**src/rtl/mul8_seq.sv**
```systemverilog
// mul8_seq: sequential shift-and-add unsigned multiplier, one iteration per cycle
module mul8_seq #(
    parameter int WIDTH = 8
) (
    input  logic               clk,
    input  logic               res,
    input  logic               start,
    input  logic [WIDTH-1:0]   a,
    input  logic [WIDTH-1:0]   b,
    output logic               busy,
    output logic               done,
    output logic [2*WIDTH-1:0] p
);
    localparam int CW = (WIDTH > 1) ? $clog2(WIDTH) : 1;
    localparam logic [CW-1:0] LAST = CW'(WIDTH - 1);

    typedef enum logic [1:0] {IDLE, RUN, DONE} state_t;

    state_t             state, state_nx;
    logic [2*WIDTH-1:0] mcand, acc, sum;
    logic [WIDTH-1:0]   mplr;
    logic [CW-1:0]      cnt;
    logic               last;

    // next state, per-iteration sum and status outputs decoded from the state register
    always_comb begin
        sum      = acc + (mplr[0] ? mcand : '0);
        last     = (state == RUN) && (cnt == LAST);
        state_nx = (state == IDLE) ? (start ? RUN : IDLE) :
                   (state == RUN)  ? (last ? DONE : RUN) : IDLE;
        busy     = (state == RUN);
        done     = (state == DONE);
    end

    // state register
    always_ff @(posedge clk) begin
        if (res) state <= IDLE;
        else     state <= state_nx;
    end

    // datapath: load operands on accept, shift/add while running, capture product on the last iteration
    always_ff @(posedge clk) begin
        if (res) begin
            mcand <= '0;
            mplr  <= '0;
            acc   <= '0;
            cnt   <= '0;
            p     <= '0;
        end else if (state == IDLE && start) begin
            mcand <= {{WIDTH{1'b0}}, a};
            mplr  <= b;
            acc   <= '0;
            cnt   <= '0;
        end else if (state == RUN) begin
            acc   <= sum;
            mcand <= mcand << 1;
            mplr  <= mplr >> 1;
            cnt   <= cnt + CW'(1);
            if (last) p <= sum;
        end
    end
endmodule

```
**config.mk**
```make
export PLATFORM = ihp-sg13g2
export DESIGN_NAME = mul8_seq
export DESIGN_NICKNAME = d
export VERILOG_FILES = /design/src/rtl/mul8_seq.sv
export SDC_FILE = /design/constraint.sdc
export NUM_CORES = 1
export LEC_CHECK = 0
export BUFFER_PORTS_ARGS = -buffer_cell sg13g2_buf_4
export CAP_MARGIN = 20
export CELL_PAD_IN_SITES_DETAIL_PLACEMENT = 0
export CELL_PAD_IN_SITES_GLOBAL_PLACEMENT = 2
export CORE_MARGIN = 35
export CORE_UTILIZATION = 40
export CTS_BUF_LIST = sg13g2_buf_4 sg13g2_buf_8
export DETAILED_ROUTE_END_ITERATION = 6
export PLACE_DENSITY = 0.89
export SETUP_SLACK_MARGIN = 0.05
export SYNTH_ARGS = -nofsm -noshare
export SYNTH_HDL_FRONTEND = slang
export SYNTH_SLANG_ARGS = --single-unit
```
**constraint.sdc**
```tcl
create_clock -name clk -period 2.24 [get_ports clk]
set_clock_uncertainty 0.05 [all_clocks]
set_input_delay 0.224 -clock clk [delete_from_list [all_inputs] [get_ports clk]]
set_output_delay 0.224 -clock clk [all_outputs]
set_load 0.01 [all_outputs]
```
**ihp-sg13g2_excerpts/config.mk**
```make
# Some lines of ihp-sg13g2/config.mk
# A value set with ?= is a default, which the design's own settings replace.
export DONT_USE_CELLS += \
sg13g2_lgcp_1 \
sg13g2_sighold \
sg13g2_slgcp_1 \
sg13g2_dfrbp_2
export IO_PLACER_V ?= Metal2
export IO_PLACER_H ?= Metal3
export MIN_ROUTING_LAYER    ?= Metal2
export MAX_ROUTING_LAYER    ?= Metal5
```
**ihp-sg13g2_excerpts/tech.lef**
```lef
# Some lines of ihp-sg13g2/lef/sg13g2_tech.lef
LAYER Metal2
  TYPE ROUTING ;
  DIRECTION VERTICAL ;
  PITCH 0.48 ;
  WIDTH 0.20 ;
END Metal2
LAYER Metal3
  TYPE ROUTING ;
  DIRECTION HORIZONTAL ;
  PITCH 0.42 ;
  WIDTH 0.20 ;
END Metal3
LAYER Metal4
  TYPE ROUTING ;
  DIRECTION VERTICAL ;
  PITCH 0.48 ;
  WIDTH 0.20 ;
END Metal4
LAYER Metal5
  TYPE ROUTING ;
  DIRECTION HORIZONTAL ;
  PITCH 0.42 ;
  WIDTH 0.20 ;
END Metal5
# Some lines of ihp-sg13g2/lef/sg13g2_stdcell.lef
SITE CoreSite
  CLASS CORE ;
  SIZE 0.48 BY 3.78 ;
END CoreSite
```
**ihp-sg13g2_excerpts/setRC.tcl**
```tcl
# Some lines of ihp-sg13g2/setRC.tcl
# kohm/um and pF/um, for estimates until the routed wires are extracted.
set_layer_rc -layer Metal2 -resistance 2.53519E-03 -capacitance 1.69121E-04
set_layer_rc -layer Metal3 -resistance 1.54329E-03 -capacitance 1.82832E-04
set_layer_rc -layer Metal4 -resistance 6.31424E-04 -capacitance 1.66454E-04
set_layer_rc -layer Metal5 -resistance 6.84051E-04 -capacitance 8.57431E-05
set_wire_rc -signal -resistance 2.07259E-03 -capacitance 1.73072E-04
set_wire_rc -clock -resistance 2.48603E-03 -capacitance 1.44812E-04
```
**ihp-sg13g2_excerpts/cells.lib**
```liberty
/* Excerpt of the cell library that the flow read, with its values unchanged. Cells: for some kinds
   of gate, the type with the most instances after synthesis of run 1. It also covers part of the
   worst setup path after synthesis of run 1. Some of that path's arcs have their delay table, with
   only the index points near the path's slews and loads. Where several tables fit an arc's edges,
   the slowest sets its delay; tables that set no delay on this path are left out. Further tables
   are examples, with their first few index points only. Everything else is left out. */
/* ihp-sg13g2/lib/sg13g2_stdcell_typ_1p20V_25C.lib */
library (sg13g2_stdcell_typ_1p20V_25C) {
  delay_model : table_lookup;
  capacitive_load_unit (1,pf);
  leakage_power_unit : "1pW";
  time_unit : "1ns";
  voltage_unit : "1V";
  nom_temperature : 25;
  nom_voltage : 1.2;
  operating_conditions (sg13g2_stdcell_typ_1p20V_25C) {
    process : 1;
    temperature : 25;
    voltage : 1.2;
  }
  power_lut_template (POWER_7x7ds1) {
    variable_1 : input_transition_time;
    variable_2 : total_output_net_capacitance;
  }
  lu_table_template (TIMING_DELAY_7x7ds1) {
    variable_1 : input_net_transition;
    variable_2 : total_output_net_capacitance;
  }
  power_lut_template (passive_POWER_7x1ds1) {
    variable_1 : input_transition_time;
  }
  cell (sg13g2_a21oi_1) {
    area : 9.072;
    cell_leakage_power : 114.477;
    pin (Y) {
      direction : "output";
      function : "!((A1*A2)+B1)";
      max_capacitance : 0.3;
    }
    pin (A1) {
      direction : "input";
      capacitance : 0.00301392;
    }
    pin (A2) {
      direction : "input";
      capacitance : 0.00304949;
    }
    pin (B1) {
      direction : "input";
      capacitance : 0.00287829;
    }
  }
  cell (sg13g2_a221oi_1) {
    area : 14.5152;
    pin (Y) {
      direction : "output";
      function : "!((A1*A2)+(B1*B2)+C1)";
      max_capacitance : 0.3;
      timing () {
        related_pin : "A2";
        timing_sense : negative_unate;
        timing_type : combinational;
        when : "(A1 * B1 * !B2 * !C1)";
        cell_rise (TIMING_DELAY_7x7ds1) {
          index_1 ("0.0186, 0.0966, 0.174");
          index_2 ("0.001, 0.0234");
          values ( \
            "0.118621, 0.318279", \
            "0.148888, 0.349803", \
            "0.16945, 0.373222" \
          );
        }
      }
    }
    pin (A1) {
      direction : "input";
      capacitance : 0.00296655;
    }
    pin (A2) {
      direction : "input";
      capacitance : 0.00300247;
    }
    pin (B1) {
      direction : "input";
      capacitance : 0.00292453;
    }
    pin (B2) {
      direction : "input";
      capacitance : 0.00302059;
    }
    pin (C1) {
      direction : "input";
      capacitance : 0.0028559;
    }
  }
  cell (sg13g2_buf_16) {
    area : 45.36;
    pin (X) {
      direction : "output";
      function : "A";
      max_capacitance : 4.8;
      timing () {
        related_pin : "A";
        timing_sense : positive_unate;
        timing_type : combinational;
        cell_rise (TIMING_DELAY_7x7ds1) {
          index_1 ("0.0186, 0.0966, 0.174");
          index_2 ("0.001, 0.3744, 0.624");
          values ( \
            "0.0559696, 0.129942, 0.174003", \
            "0.09361, 0.168776, 0.212744", \
            "0.118026, 0.195208, 0.238981" \
          );
        }
      }
    }
    pin (A) {
      direction : "input";
      capacitance : 0.0170499;
    }
  }
  cell (sg13g2_dfrbpq_1) {
    area : 48.9888;
    cell_leakage_power : 510.516;
    pin (Q) {
      direction : "output";
      function : "IQ";
      max_capacitance : 0.3;
    }
    pin (CLK) {
      direction : "input";
      capacitance : 0.00276968;
      internal_power () {
        rise_power (passive_POWER_7x1ds1) {
          index_1 ("0.0186, 0.0966, 0.174");
          values ( \
            "0.0110468, 0.0106605, 0.0106869" \
          );
        }
      }
    }
    pin (D) {
      direction : "input";
      capacitance : 0.00141962;
    }
    pin (RESET_B) {
      direction : "input";
      capacitance : 0.00508666;
    }
    ff (IQ,IQN) {
      clear : "RESET_B'";
      clocked_on : "CLK";
      next_state : "D";
    }
  }
  cell (sg13g2_mux2_2) {
    area : 19.9584;
    pin (X) {
      direction : "output";
      function : "(!S*A0)+(S*A1)";
      max_capacitance : 0.6;
      timing () {
        related_pin : "S";
        timing_sense : negative_unate;
        timing_type : combinational;
        when : "(A0 * !A1)";
        cell_fall (TIMING_DELAY_7x7ds1) {
          index_1 ("0.174, 0.3294");
          index_2 ("0.001, 0.0468");
          values ( \
            "0.214624, 0.293276", \
            "0.245266, 0.323874" \
          );
        }
      }
    }
    pin (A0) {
      direction : "input";
      capacitance : 0.00277208;
    }
    pin (A1) {
      direction : "input";
      capacitance : 0.00287527;
    }
    pin (S) {
      direction : "input";
      capacitance : 0.00504218;
    }
  }
  cell (sg13g2_nand2_1) {
    area : 7.2576;
    cell_leakage_power : 81.2456;
    pin (Y) {
      direction : "output";
      function : "!(A*B)";
      max_capacitance : 0.3;
      internal_power () {
        related_pin : "B";
        rise_power (POWER_7x7ds1) {
          index_1 ("0.0186, 0.0966, 0.174");
          index_2 ("0.001, 0.0234, 0.039");
          values ( \
            "0.00191815, 0.00206323, 0.00203896", \
            "0.00176814, 0.00192937, 0.00193448", \
            "0.00188254, 0.00186873, 0.00190522" \
          );
        }
      }
    }
    pin (A) {
      direction : "input";
      capacitance : 0.00288593;
    }
    pin (B) {
      direction : "input";
      capacitance : 0.00297812;
    }
  }
  cell (sg13g2_nor3_2) {
    area : 16.3296;
    pin (Y) {
      direction : "output";
      function : "!(A+B+C)";
      max_capacitance : 0.6;
      timing () {
        related_pin : "C";
        timing_sense : negative_unate;
        timing_type : combinational;
        cell_fall (TIMING_DELAY_7x7ds1) {
          index_1 ("0.0966, 0.174, 0.3294, 0.6408");
          index_2 ("0.001, 0.0468");
          values ( \
            "0.0433905, 0.121461", \
            "0.0543906, 0.156197", \
            "0.0677191, 0.208145", \
            "0.0840272, 0.283749" \
          );
        }
      }
    }
    pin (A) {
      direction : "input";
      capacitance : 0.00575969;
    }
    pin (B) {
      direction : "input";
      capacitance : 0.0057518;
    }
    pin (C) {
      direction : "input";
      capacitance : 0.00557185;
    }
  }
  cell (sg13g2_o21ai_1) {
    area : 9.072;
    pin (Y) {
      direction : "output";
      function : "!((A1+A2)*B1)";
      max_capacitance : 0.3;
      timing () {
        related_pin : "B1";
        timing_sense : negative_unate;
        timing_type : combinational;
        when : "(!A1 * A2)";
        cell_fall (TIMING_DELAY_7x7ds1) {
          index_1 ("0.0186, 0.0966");
          index_2 ("0.001, 0.0234");
          values ( \
            "0.0305325, 0.125421", \
            "0.0513187, 0.164905" \
          );
        }
      }
    }
    pin (A1) {
      direction : "input";
      capacitance : 0.00337155;
    }
    pin (A2) {
      direction : "input";
      capacitance : 0.0033406;
    }
    pin (B1) {
      direction : "input";
      capacitance : 0.00320963;
    }
  }
  cell (sg13g2_xor2_1) {
    area : 14.5152;
    pin (X) {
      direction : "output";
      function : "(A^B)";
      max_capacitance : 0.3;
      timing () {
        related_pin : "B";
        timing_sense : positive_unate;
        timing_type : combinational;
        when : "!A";
        cell_rise (TIMING_DELAY_7x7ds1) {
          index_1 ("0.0186, 0.0966, 0.174");
          index_2 ("0.001, 0.0234");
          values ( \
            "0.0748588, 0.203347", \
            "0.106176, 0.236836", \
            "0.127468, 0.258204" \
          );
        }
      }
    }
    pin (A) {
      direction : "input";
      capacitance : 0.00574527;
    }
    pin (B) {
      direction : "input";
      capacitance : 0.00513561;
    }
  }
}
```
==> Cells and area after synthesis of run 1, for the excerpt's cell types <==
{ "synth_cells_by_type": {"columns": ["lib_cell", "count", "total_area_um2"], "rows": [
  ["nand2_1", 94, 682.2],
  ["dfrbpq_1", 61, 2988.3],
  ["a21oi_1", 60, 544.3],
  ["o21ai_1", 20, 181.4],
  ["xor2_1", 17, 246.8],
  ["a221oi_1", 6, 87.1],
  ["buf_16", 2, 90.7],
  ["mux2_2", 2, 39.9],
  ["nor3_2", 1, 16.3],
  ["types not in the excerpt (25)", 218, 2160.1],
  ["all cells", 481, 7037.2]
]} }

==> Slew, load and delay along the worst setup path after synthesis of run 1 <==
No wires, ideal clock.
{ "synth_path_start": {"path_kind": "reg-to-reg", "launch_clk_at_ns": 0.0000} }
{ "synth_path_arcs": {"columns": ["lib_cell", "arc", "edges", "input_transition_ns", "fanout", "output_load_pF", "cell_delay_ns"], "rows": [
  ["dfrbpq_1", "CLK -> Q", "rise -> rise", 0.0000, 1, 0.0173, 0.1948],
  ["buf_16", "A -> X", "rise -> rise", 0.0798, 7, 0.0258, 0.0905],
  ["xor2_1", "B -> X", "rise -> rise", 0.0233, 2, 0.0060, 0.1056],
  ["o21ai_1", "B1 -> Y", "rise -> fall", 0.0779, 2, 0.0055, 0.0682],
  ["or4_1", "B -> X", "fall -> fall", 0.0580, 2, 0.0060, 0.2141],
  ["nor2_1", "B -> Y", "fall -> rise", 0.0517, 1, 0.0035, 0.0603],
  ["o21ai_1", "A1 -> Y", "rise -> fall", 0.0536, 1, 0.0036, 0.0696],
  ["buf_4", "A -> X", "fall -> fall", 0.0445, 6, 0.0174, 0.0863],
  ["o21ai_1", "A1 -> Y", "fall -> rise", 0.0291, 4, 0.0144, 0.1650],
  ["nor3_2", "C -> Y", "rise -> fall", 0.1778, 2, 0.0059, 0.0657],
  ["a221oi_1", "A2 -> Y", "fall -> rise", 0.0459, 2, 0.0102, 0.2112],
  ["mux2_2", "S -> X", "rise -> fall", 0.1952, 4, 0.0106, 0.2352],
  ["or4_1", "B -> X", "fall -> fall", 0.0480, 1, 0.0028, 0.1985],
  ["nand3_1", "A -> Y", "fall -> rise", 0.0417, 1, 0.0014, 0.0339]
]} }
{ "synth_capture": {"arrival_time_ns": 1.7990, "required_time_ns": 2.0694, "setup_slack_ns": 0.2704} }

==> out/metrics.sh, run 1 <==
PORT-BUFFER-COUNT=36
ROUTE.FINAL.WIRE_LENGTH_MM=13.9
TIMING.FINAL.CRIT_PERIOD_NS=2.05
TIMING_MAX_TRANSITION_VIOLATIONS_FINAL=0
ROUTED-VIA-COUNT=3358
GROUTE.LAYER.METAL3.USAGE_PCT=7.25
MULTI_INPUT_COMB_AREA_UM2=3460
TYPE_OF_THE_TIGHTEST_MIN_DELAY_CHECK='in -> reg'
PLACEMENT_ROWS=34
NUMBER_OF_DESIGN_RULE_VIOLATIONS_LEFT_AFTER_DETAIL_ROUTING=0
DP.FINAL_HPWL_MM=10.7
YS_WARN_COUNT=1
CRIT-REG2REG-LAUNCH='mcand[5]'
PINS_OVER_THEIR_FANOUT_LIMIT=1
STARTPOINT_TYPE='flip-flop'
GRT_USAGE_PCT=4.62
WORST_HOLD_SLACK_NS=0.0340
MAPPEDNETLISTAREA_UM2=7040
SYNTH-SEQ-AREA-SHARE_PCT=42.5
GRT_UTIL_METAL2_PCT=11.7
STATUS='finished with violations'
WORSTSETUPPATHTYPE='reg -> reg'
POST_SYNTH_MOST_FREQUENT_CELLS='nand2_1, dfrbpq_1, a21oi_1'
YOSYS_MOST_USED_DFF='dfrbpq_1'
BUSIEST_LAYER='Metal2'
CTS.PATH.MAX_BUFFERS=2
WIRE_LENGTH_OF_THE_FIRST_GLOBAL_ROUTING_PASS_MM=22.1
LEAKAGEPOWER_nW=582
CP_MAX_FO=5
N_ANTENNA_CELL=0
CLOCK-ROOT-BUFFER='buf_4'
RR_WORST_DEPTH=12
MAX_SLEW_MARGIN_PCT=85.7
POWERDENSITY_nW_PER_UM2=308
TAPS=0
GRT_REMAINING_OVERFLOW=0
SYN-INSTANCE-COUNT=481
CRIT_ARRIVAL_NS=2.21
ANTENNA_VIOLATIONS_BEFORE_REPAIR=0
FIRST_GLOBAL_VIAS=3469
DIE_AREA_UM2=41100
PATH_CLK_SLEW_NS=0.03
SYNTH_CELL_TYPE_COUNT=34
GRT_SETUP_UNREPAIRED='yes'
END_KIND='flip-flop'
POST-SYNTH-TOP-COUNT-CELL='nand2_1'
FINAL.FILL_COUNT=1055
NETSWITCHINGPOWER_mW=0.430
CLOCK_TREE_FROM_TRITONCTS='done'
CLOCK-SINKS=61
NETS=613
HOLD_VIOL=0
DIE_H_UM=203
CRITICAL_PATH.REG2REG.ENDPOINT='p[15]'
YOSYSTOPAREACELLSHARE_PCT=42.5
SETUP_VIOL_COUNT_FINAL=0
GRT.METAL4_USAGE_PCT=0
FLOORPLAN.DIE.WIDTH_UM=203
WORST_SLEW_PIN_SLEW_NS=0.360
DETAILEDROUTE.FIRSTPASSITERATIONCOUNT=4
DETAIL_ROUTE.VIAS_PER_CELL=5.64
GRT_MAX_DEGREE=17
P_CLK_SHARE_PCT=34.4
BEGINNING_OF_THE_CRITICAL_PATH='mcand[5]'
POSTLAYOUTSETUPSLACKWORST_NS=0.187
IO_PINS=37
REGTOREGSETUPSLACK_NS=0.19
CRITICAL_PATH.ENDPOINT='p[15]'
LAYOUT-DRIVE-GT1-SHARE_PCT=11.8
SYN-MEAN-INSTANCE-AREA_UM2=14.6
POWER.SEQUENTIAL.FRACTION_PCT=60.2
WORST_SKEW_PAIR.LATE_LATENCY_NS=0.33
CELL_WITH_THE_LARGEST_STAGE_DELAY_ON_THE_WORST_PATH='dfrbpq_1'
GP_CONGESTION=0.480
PRE_CTS_WS_NS=0.107
ANTENNA_LEFT=0
CRITICAL_PATH.CELL_CHAIN='or2_2 > a21oi_1 > or4_1 > nor2_1 > o21ai_1 > o21ai_1 > nor3_2 > a221oi_1 > buf_2 > mux2_2 > or4_1 > nand3_1'
HTREEDEPTH=4
POST-ROUTE-PERIOD-UTIL_PCT=91.7
FLOORPLAN.INITIALDENSITY_PCT=41.3
DRT-INITIAL-DRC-COUNT=122
CELL_INTERNAL_PWR_mW=2.10
SYNTH.LARGEST_AREA_CELL='dfrbpq_1'
AREA.SEQUENTIAL_UM2=3000
FP.COREAREA_UM2=17000
P_TOTAL_mW=2.53
REQUIRED_NS=2.40
CTS-BUFFERS-INSERTED=17
VIOLATIONS='max-fanout violations'
COMB_POWER_SHARE_PCT=5.4
WORST_VDD_DROP_mV=7.68
MAX-CAP-VIOLATIONS=0
WL_PER_CELL_UM=23.4
AREA_GROWTH_PCT=16.6
SYNTH_AREA_LEADERS='dfrbpq_1, nand2_1, a21oi_1, nor2_1, xnor2_1'
TIMING.FMAX_MHz=487
WORST_PATH_LARGEST_CELL_DELAY_NS=0.24
SYNTHESIS_STAGE_REGISTER_BIT_COUNT=61
SETUP_TNS_NS=0
NETSWITCHINGFRACTION_PCT=17.0
metrics by stage:
step                instances  cell area, µm²  util, %
global route              595            8200     48.2
detailed placement        571            7730     45.4
floorplan                 541            7470        -
CTS                       592            8150     47.9
finish                    595            8200     48.2
global placement          571            7730     45.4
power groups by stage:
stage          Combinational [mW]  Sequential (mW)  Clock [mW]
6_report                    0.136             1.52       0.870
4_1_cts                     0.136             1.52       0.894
5_1_grt                     0.156             1.52       0.940
2_1_floorplan              0.0989             1.52           0
3_3_place_gp                0.133             1.53           0
3_5_place_dp                0.134             1.53           0
flip-flops by register name, summed over array words and instances, names as in the netlist:
register,flops
cnt,3
p,16
acc,16
mcand,16
mplr,8
state,2
what timing repair did:
item	in CTS	in global routing
hold buffers	1	1
setup buffers	0	2
setup endpoints to repair	0	7
hold endpoints to repair	1	1
resized for setup	0	6
routing by layer:
metal	part of all wire, %	wire, µm	up-vias
Metal5	0	0	-
Metal4	1.9	267	0
Metal3	43	5950	49
Metal2	55	7730	1480
Metal1	-	-	1829
cells by family after synthesis:
kind of cell	count (synthesis)	share of synthesized area, %
XOR/XNOR	35	7.22
other	1	0.103
buffers and inverters	53	8.46
multiplexers	2	0.567
AND/OR/NAND/NOR	213	24.8
AO/OA/AOI/OAI	116	16.4
flip-flops	61	42.5
area by class of cell:
type / instances / share of cell area [%]
Clock buffer: 17 / 4.78
Clock inverter: 3 / 0.199
Inverter: 11 / 0.730
Multi-Input combinational cell: 366 / 42.2
Sequential cell: 61 / 36.5
Tie cell: 61 / 5.40
Timing Repair Buffer: 76 / 10.2
worst min-delay path by stage:
| stage | slack [ns] | end | cells past startpoint | start |
|---|---|---|---|---|
| 6_report | 0.03 | mcand[0] | 3 | a[0] |
| 5_1_grt | 0.01 | mcand[0] | 3 | a[0] |
| 4_1_cts | 0.008 | p[4] | 2 | res |
| 3_5_place_dp | 0.24 | p[7] | 2 | p[7] |
| 3_3_place_gp | 0.23 | p[7] | 2 | p[7] |
| 2_1_floorplan | 0.23 | mplr[1] | 2 | mplr[1] |
critical path: cells and delay by family (launching register included):
family	cells	cell delay [ns]
simple gates	6	0.73
compound gates	4	0.60
flops	1	0.24
mux	1	0.20
buf+inv	1	0.12
cell usage in the layout, fill, tap and decap left out, types with 16 or more instances in the layout:
cell	count
a21oi_1	60
a22oi_1	23
buf_1	35
buf_4	37
buf_8	16
dfrbpq_1	56
nand2_1	94
nor2_1	54
o21ai_1	20
tiehi	61
xnor2_1	18
xor2_1	17
Note: power is estimated with default switching activity, not from simulation.
==> run 2, diff against run 1 <==
- CTS_BUF_LIST: sg13g2_buf_4 sg13g2_buf_8 -> sg13g2_buf_8
- CTS_CLUSTER_DIAMETER: default -> 100
==> run 2 against run 1 <==
The run still ends with max-fanout violations unresolved. Critical path depth did not move. Sequential share of layout area up 0.091 points. Sequential power is essentially flat. Critical path type unchanged.
==> out/metrics.sh, run 2 (synthesized netlist as in run 1, its figures left out) <==
STATUS='finished with violations'
VIOLATIONS='max-fanout violations'
WORST_VDD_DROP_mV=7.63  # -0.62%
POST-ROUTE-PERIOD-UTIL_PCT=91.7  # about the same
TIMING.FMAX_MHz=487  # about the same
TIMING.FINAL.CRIT_PERIOD_NS=2.05  # +0.00125 ns
GRT_REMAINING_OVERFLOW=0  # unchanged
MAX_SLEW_MARGIN_PCT=85.7  # +0.088 points
GRT_SETUP_UNREPAIRED='yes'
FP.COREAREA_UM2=17000  # unchanged
TIMING_MAX_TRANSITION_VIOLATIONS_FINAL=0  # unchanged
GRT_USAGE_PCT=4.63  # +0.0046 points
CLOCK_TREE_FROM_TRITONCTS='done'
GP_CONGESTION=0.480  # unchanged
MAX-CAP-VIOLATIONS=0  # unchanged
LAYOUT_COMMONEST_CELL='nand2_1'
PLACEMENT_ROWS=34  # unchanged
CTS-BUFFERS-INSERTED=17  # unchanged
STARTPOINT_TYPE='flip-flop'
PINS_OVER_THEIR_FANOUT_LIMIT=1  # unchanged
NUMBER_OF_DESIGN_RULE_VIOLATIONS_LEFT_AFTER_DETAIL_ROUTING=0  # unchanged
IO_PINS=37  # unchanged
WORSTSETUPPATHTYPE='reg -> reg'
CLOCK-SINKS=61  # unchanged
TYPE_OF_THE_TIGHTEST_MIN_DELAY_CHECK='in -> reg'
AREA_GROWTH_PCT=16.2
END_KIND='flip-flop'
NETS=611  # -0.33%
AREA.SEQUENTIAL_UM2=3000  # about the same
FLOORPLAN.DIE.WIDTH_UM=203  # unchanged
DIE_AREA_UM2=41100  # unchanged
ROUTE.FINAL.WIRE_LENGTH_MM=14.0  # about the same
FLOORPLAN.INITIALDENSITY_PCT=41.3  # unchanged
DETAILEDROUTE.FIRSTPASSITERATIONCOUNT=4  # unchanged
DIE_H_UM=203  # unchanged
WL_PER_CELL_UM=23.5  # +0.36%
ANTENNA_LEFT=0  # unchanged
WORST_SKEW_PAIR.LATE_LATENCY_NS=0.22  # -0.11 ns
LAYOUT.CELLS.MOST_COMMON_LIST='nand2_1, tiehi, a21oi_1'
DP.FINAL_HPWL_MM=10.7  # unchanged
CRIT_ARRIVAL_NS=2.11  # -0.10 ns
CP_MAX_FO=5  # unchanged
CTS.PATH.MAX_BUFFERS=2  # unchanged
SETUP_VIOL_COUNT_FINAL=0  # unchanged
PATH_CLK_SLEW_NS=0.03  # about the same
DETAIL_ROUTE.VIAS_PER_CELL=5.66  # +0.22%
ANTENNA_VIOLATIONS_BEFORE_REPAIR=0  # unchanged
LEAKAGEPOWER_nW=583  # +0.25%
PORT-BUFFER-COUNT=36  # unchanged
WORST_SLEW_PIN_SLEW_NS=0.357  # -0.00220 ns
REQUIRED_NS=2.29  # -0.11 ns
LARGEST_REGISTERS='acc (16), mcand (16), p (16)'
ROUTED-VIA-COUNT=3354  # -0.12%
GRT_MAX_DEGREE=17  # unchanged
FINAL.FILL_COUNT=1055  # unchanged
FIRST_GLOBAL_VIAS=3468  # -0.029%
HOLD_VIOL=0  # unchanged
LAYOUT-DRIVE-GT1-SHARE_PCT=11.6  # -0.13 points
P_TOTAL_mW=2.54  # +0.52%
N_ANTENNA_CELL=0  # unchanged
POST_CTS_HOLD_BUFFER_COUNT=0  # -1
POWERDENSITY_nW_PER_UM2=310  # +0.83%
MULTI_INPUT_COMB_AREA_UM2=3460  # unchanged
TAPS=0  # unchanged
DRT-INITIAL-DRC-COUNT=109  # -11%
HTREEDEPTH=4  # unchanged
SETUP_TNS_NS=0  # unchanged
WIRE_LENGTH_OF_THE_FIRST_GLOBAL_ROUTING_PASS_MM=22.1  # about the same
CLOCK-ROOT-BUFFER='buf_8'
-- run 2: worst paths after layout --
kind | from | to | slack [ns] | cells past startpoint
worst min register to register | p[7] | p[7] | 0.24 | 2
worst max register to register | mcand[5] | p[15] | 0.19 | 12
worst max-delay path | mcand[5] | p[15] | 0.19 | 12
worst min-delay path | b[7] | mplr[7] | 0.12 | 3
-- run 2: final cells by class --
type	instances	share of cell area [%]
clock buffers	17	4.90
clock inverters	3	0.200
inverters	11	0.732
multi-input cells	366	42.3
flip-flops and latches	61	36.6
tie cells	61	5.41
repair buffers	74	9.83
-- run 2: where the power goes --
| part | switching, mW | internal, mW |
|---|---|---|
| registers | 0.0152 | 1.51 |
| clock network | 0.328 | 0.555 |
| logic | 0.0860 | 0.0482 |
| total | 0.430 | 2.11 |
-- run 2: per-layer routing --
layer	part of all wire [%]	wire, µm	vias to the layer above	global-route usage, %
Metal1	-	-	1826	-
Metal2	56	7780	1490	11.7
Metal3	43	5940	38	7.26
Metal4	1.7	233	0	0
Metal5	0	0	-	0
-- run 2: through the flow --
stage | hold slack [ns] | cell area (µm²) | utilization [%] | std cells | setup slack, ns
floorplan | 0.229 | 7470 | - | 541 | 0.270
global placement | 0.233 | 7730 | 45.4 | 571 | 0.153
detailed placement | 0.239 | 7730 | 45.4 | 571 | 0.107
CTS | 0.103 | 8140 | 47.8 | 591 | 0.0875
global route | 0.116 | 8180 | 48.0 | 593 | 0.0542
finish | 0.119 | 8180 | 48.0 | 593 | 0.185
-- run 2: repair_timing --
item                       4_1_cts  5_1_grt
setup endpoints to repair        0        7
resized for setup                0        5
setup buffers                    0        2
-- run 2: worst max-delay path: stages, from the launching register on --
cell and delay, ns:
dfrbpq_1 0.24, or2_2 0.12, a21oi_1 0.10, or4_1 0.22
nor2_1 0.07, o21ai_1 0.12, o21ai_1 0.23, nor3_2 0.08
a221oi_1 0.15, buf_2 0.12, mux2_2 0.20, or4_1 0.20
nand3_1 0.04
==> run 3, diff against run 2 <==
- CORE_ASPECT_RATIO: default -> 0.7
- clock period: 2.24 -> 2.3 ns (I/O delays scaled with it)
==> run 3 against run 2 <==
The flow still finishes with violations (max-fanout violations). Fmax is 1.3% lower. Clock-buffer cell count did not move. Global-route usage grew 0.14 points. Sequential power is 3% lower. Worst setup slack gained 0.033 ns. Clock power fell by 3.9%. Combinational power down 3%. Final area about the same. First-iteration DRC count rose by 28%. Worst hold slack better by 0.0032 ns. Critical path type unchanged. Largest power group unchanged. Highest routed layer unchanged.
==> out/metrics.sh, run 3 (synthesized netlist as in run 1, its figures left out) <==
WIRE_LENGTH_OF_THE_FIRST_GLOBAL_ROUTING_PASS_MM=22.6  # +1.9%
WORST_VDD_DROP_mV=6.45  # -15%
WORSTPATHBUFFERINVERTERCOUNT=1  # unchanged
PATH_CLK_SLEW_NS=0.03  # about the same
FINAL.FILL_COUNT=1013  # -4.0%
CRITPATHMOSTFREQUENTCELL='o21ai_1'
PLACE_INST=571  # unchanged
ROUTE.FINAL.WIRE_LENGTH_MM=14.4  # +3.2%
PORT-BUFFER-COUNT=36  # unchanged
CLOCK-ROOT-BUFFER='buf_8'
DP.FINAL_HPWL_MM=11.3  # +5.4%
CRIT_ARRIVAL_NS=2.14  # +0.03 ns
MULTI_INPUT_COMB_AREA_UM2=3460  # unchanged
MAX_SLEW_MARGIN_PCT=84.3  # -1.4 points
CLOCK_TREE_FROM_TRITONCTS='done'
WORST_PATH_LARGEST_CELL_DELAY_NS=0.23  # about the same
ROUTED-VIA-COUNT=3385  # +0.92%
ANTENNA_LEFT=0  # unchanged
AREA.SEQUENTIAL_UM2=2990  # -0.12%
LAYOUT_COMMONEST_CELL='nand2_1'
DRT-INITIAL-DRC-COUNT=139  # +28%
CRITICAL_PATH.CELL_CHAIN='xor2_1 > o21ai_1 > or4_1 > o21ai_1 > a22oi_1 > o21ai_1 > nor3_2 > a221oi_1 > buf_2 > mux2_2 > or4_1 > nand3_1'
POST_CTS_HOLD_BUFFER_COUNT=0  # unchanged
FLOORPLAN.INITIALDENSITY_PCT=42.0  # +0.64 points
BUSIEST_LAYER='Metal2'
LARGEST_REGISTERS='acc (16), mcand (16), p (16)'
N_ANTENNA_CELL=0  # unchanged
REQUIRED_NS=2.36  # +0.07 ns
TIMING_MAX_TRANSITION_VIOLATIONS_FINAL=0  # unchanged
TYPE_OF_THE_TIGHTEST_MIN_DELAY_CHECK='in -> reg'
MAX-CAP-VIOLATIONS=0  # unchanged
CTS.PATH.MAX_BUFFERS=2  # unchanged
IO_PINS=37  # unchanged
STARTPOINT_TYPE='flip-flop'
GRT_MAX_DEGREE=17  # unchanged
PLACEMENT_ROWS=28  # -18%
GRT.METAL4_USAGE_PCT=0  # unchanged
FLOORPLAN.DIE.WIDTH_UM=229  # +13%
DIE_AREA_UM2=41400  # +0.72%
WORST_SKEW_PAIR.LATE_LATENCY_NS=0.23  # about the same
FINAL_CORE_UTIL_PCT=48.8  # +0.76 points
TIMING.FMAX_MHz=480  # -1.3%
GRT_SETUP_UNREPAIRED='no'
POWERDENSITY_nW_PER_UM2=301  # -3.0%
LAYOUT.CELLS.MOST_COMMON_LIST='nand2_1, tiehi, a21oi_1'
CTS-BUFFERS-INSERTED=17  # unchanged
WORST_SLEW_PIN_SLEW_NS=0.393  # +0.0361 ns
FIRST_GLOBAL_VIAS=3528  # +1.7%
AREA_GROWTH_PCT=16.2  # about the same
TIMING.FINAL.CRIT_PERIOD_NS=2.08  # +0.0268 ns
WORST_HOLD_SLACK_NS=0.122  # +0.00316 ns
POST-ROUTE-PERIOD-UTIL_PCT=90.5  # -1.2 points
VIOLATIONS='max-fanout violations'
NETS=612  # +0.16%
DETAIL_ROUTE.VIAS_PER_CELL=5.70  # +0.75%
WL_PER_CELL_UM=24.2  # +3.1%
CP_MAX_FO=7  # +2
TAPS=0  # unchanged
SETUP_TNS_NS=0  # unchanged
CLOCK-SINKS=61  # unchanged
NUMBER_OF_DESIGN_RULE_VIOLATIONS_LEFT_AFTER_DETAIL_ROUTING=0  # unchanged
WORSTSETUPPATHTYPE='reg -> reg'
GRT_USAGE_PCT=4.76  # +0.14 points
GP_CONGESTION=0.491  # +2.2%
GRT_REMAINING_OVERFLOW=0  # unchanged
STATUS='finished with violations'
DETAILEDROUTE.FIRSTPASSITERATIONCOUNT=4  # unchanged
DIE_H_UM=181  # -11%
ANTENNA_VIOLATIONS_BEFORE_REPAIR=0  # unchanged
HTREEDEPTH=4  # unchanged
FP.COREAREA_UM2=16800  # -1.5%
LEAKAGEPOWER_nW=569  # -2.3%
CELL_WITH_THE_LARGEST_STAGE_DELAY_ON_THE_WORST_PATH='dfrbpq_2'
FINAL-INSTANCE-COUNT-EXCL-FILL=594  # +0.17%
LAYOUT-DRIVE-GT1-SHARE_PCT=11.1  # -0.52 points
GRT_UTIL_METAL2_PCT=10.7  # -1.0 points
GROUTE.LAYER.METAL3.USAGE_PCT=8.53  # +1.3 points
END_KIND='flip-flop'
CPLARGESTDELAYFAMILY='compound AO/OA/AOI/OAI gates'
HOLD_VIOL=0  # unchanged
PINS_OVER_THEIR_FANOUT_LIMIT=1  # unchanged
SETUP_VIOL_COUNT_FINAL=0  # unchanged
[run 3: cell count changes in the layout (fill, tap and decap cells not counted)]
| cell | change |
|---|---|
| buf_1 | +2 |
| dfrbpq_1 | +2 |
| dfrbpq_2 | -2 |
| buf_2 | -1 |
[run 3: layout make-up]
type	count	area share, %
clock inverters	3	0.200
repair buffers	75	9.89
clock buffers	17	4.90
inverters	11	0.732
flip-flops and latches	61	36.6
tie cells	61	5.41
multi-input cells	366	42.3
[run 3: timing repair]
| action | CTS | global route |
|---|---|---|
| gates resized for setup | 0 | 3 |
| setup endpoints to repair | 0 | 6 |
| setup buffers | 0 | 3 |
[run 3: worst paths after layout]
kind | from | endpoint | slack (ns) | depth (start not counted)
min | b[7] | mplr[7] | 0.12 | 3
min reg2reg | p[6] | p[6] | 0.24 | 2
max reg2reg | acc[8] | p[15] | 0.22 | 12
max | acc[8] | p[15] | 0.22 | 12
[run 3: layer usage]
layer	up-vias	routed length (µm)
Metal1	1828	-
Metal4	0	269
Metal2	1503	7290
Metal5	-	0
Metal3	54	6850
[run 3: per-stage QoR]
step / power [mW] / cell area [µm²] / worst slack, ns
floorplan: 1.58 / 7470 / 0.330
global placement: 1.62 / 7720 / 0.214
detailed placement: 1.62 / 7720 / 0.133
CTS: 2.49 / 8140 / 0.117
global route: 2.55 / 8180 / 0.0603
finish: 2.46 / 8180 / 0.219
[run 3: where the power goes]
group / total, mW / switching, mW / internal, mW
Sequential: 1.48 / 0.0165 / 1.47
Clock: 0.849 / 0.309 / 0.540
Combinational: 0.130 / 0.0838 / 0.0466
Total: 2.46 / 0.409 / 2.05
[run 3: tightest hold or removal path, stage by stage]
cell,delay [ns]
buf_4,0.06
nand2_1,0.03
a21oi_1,0.05
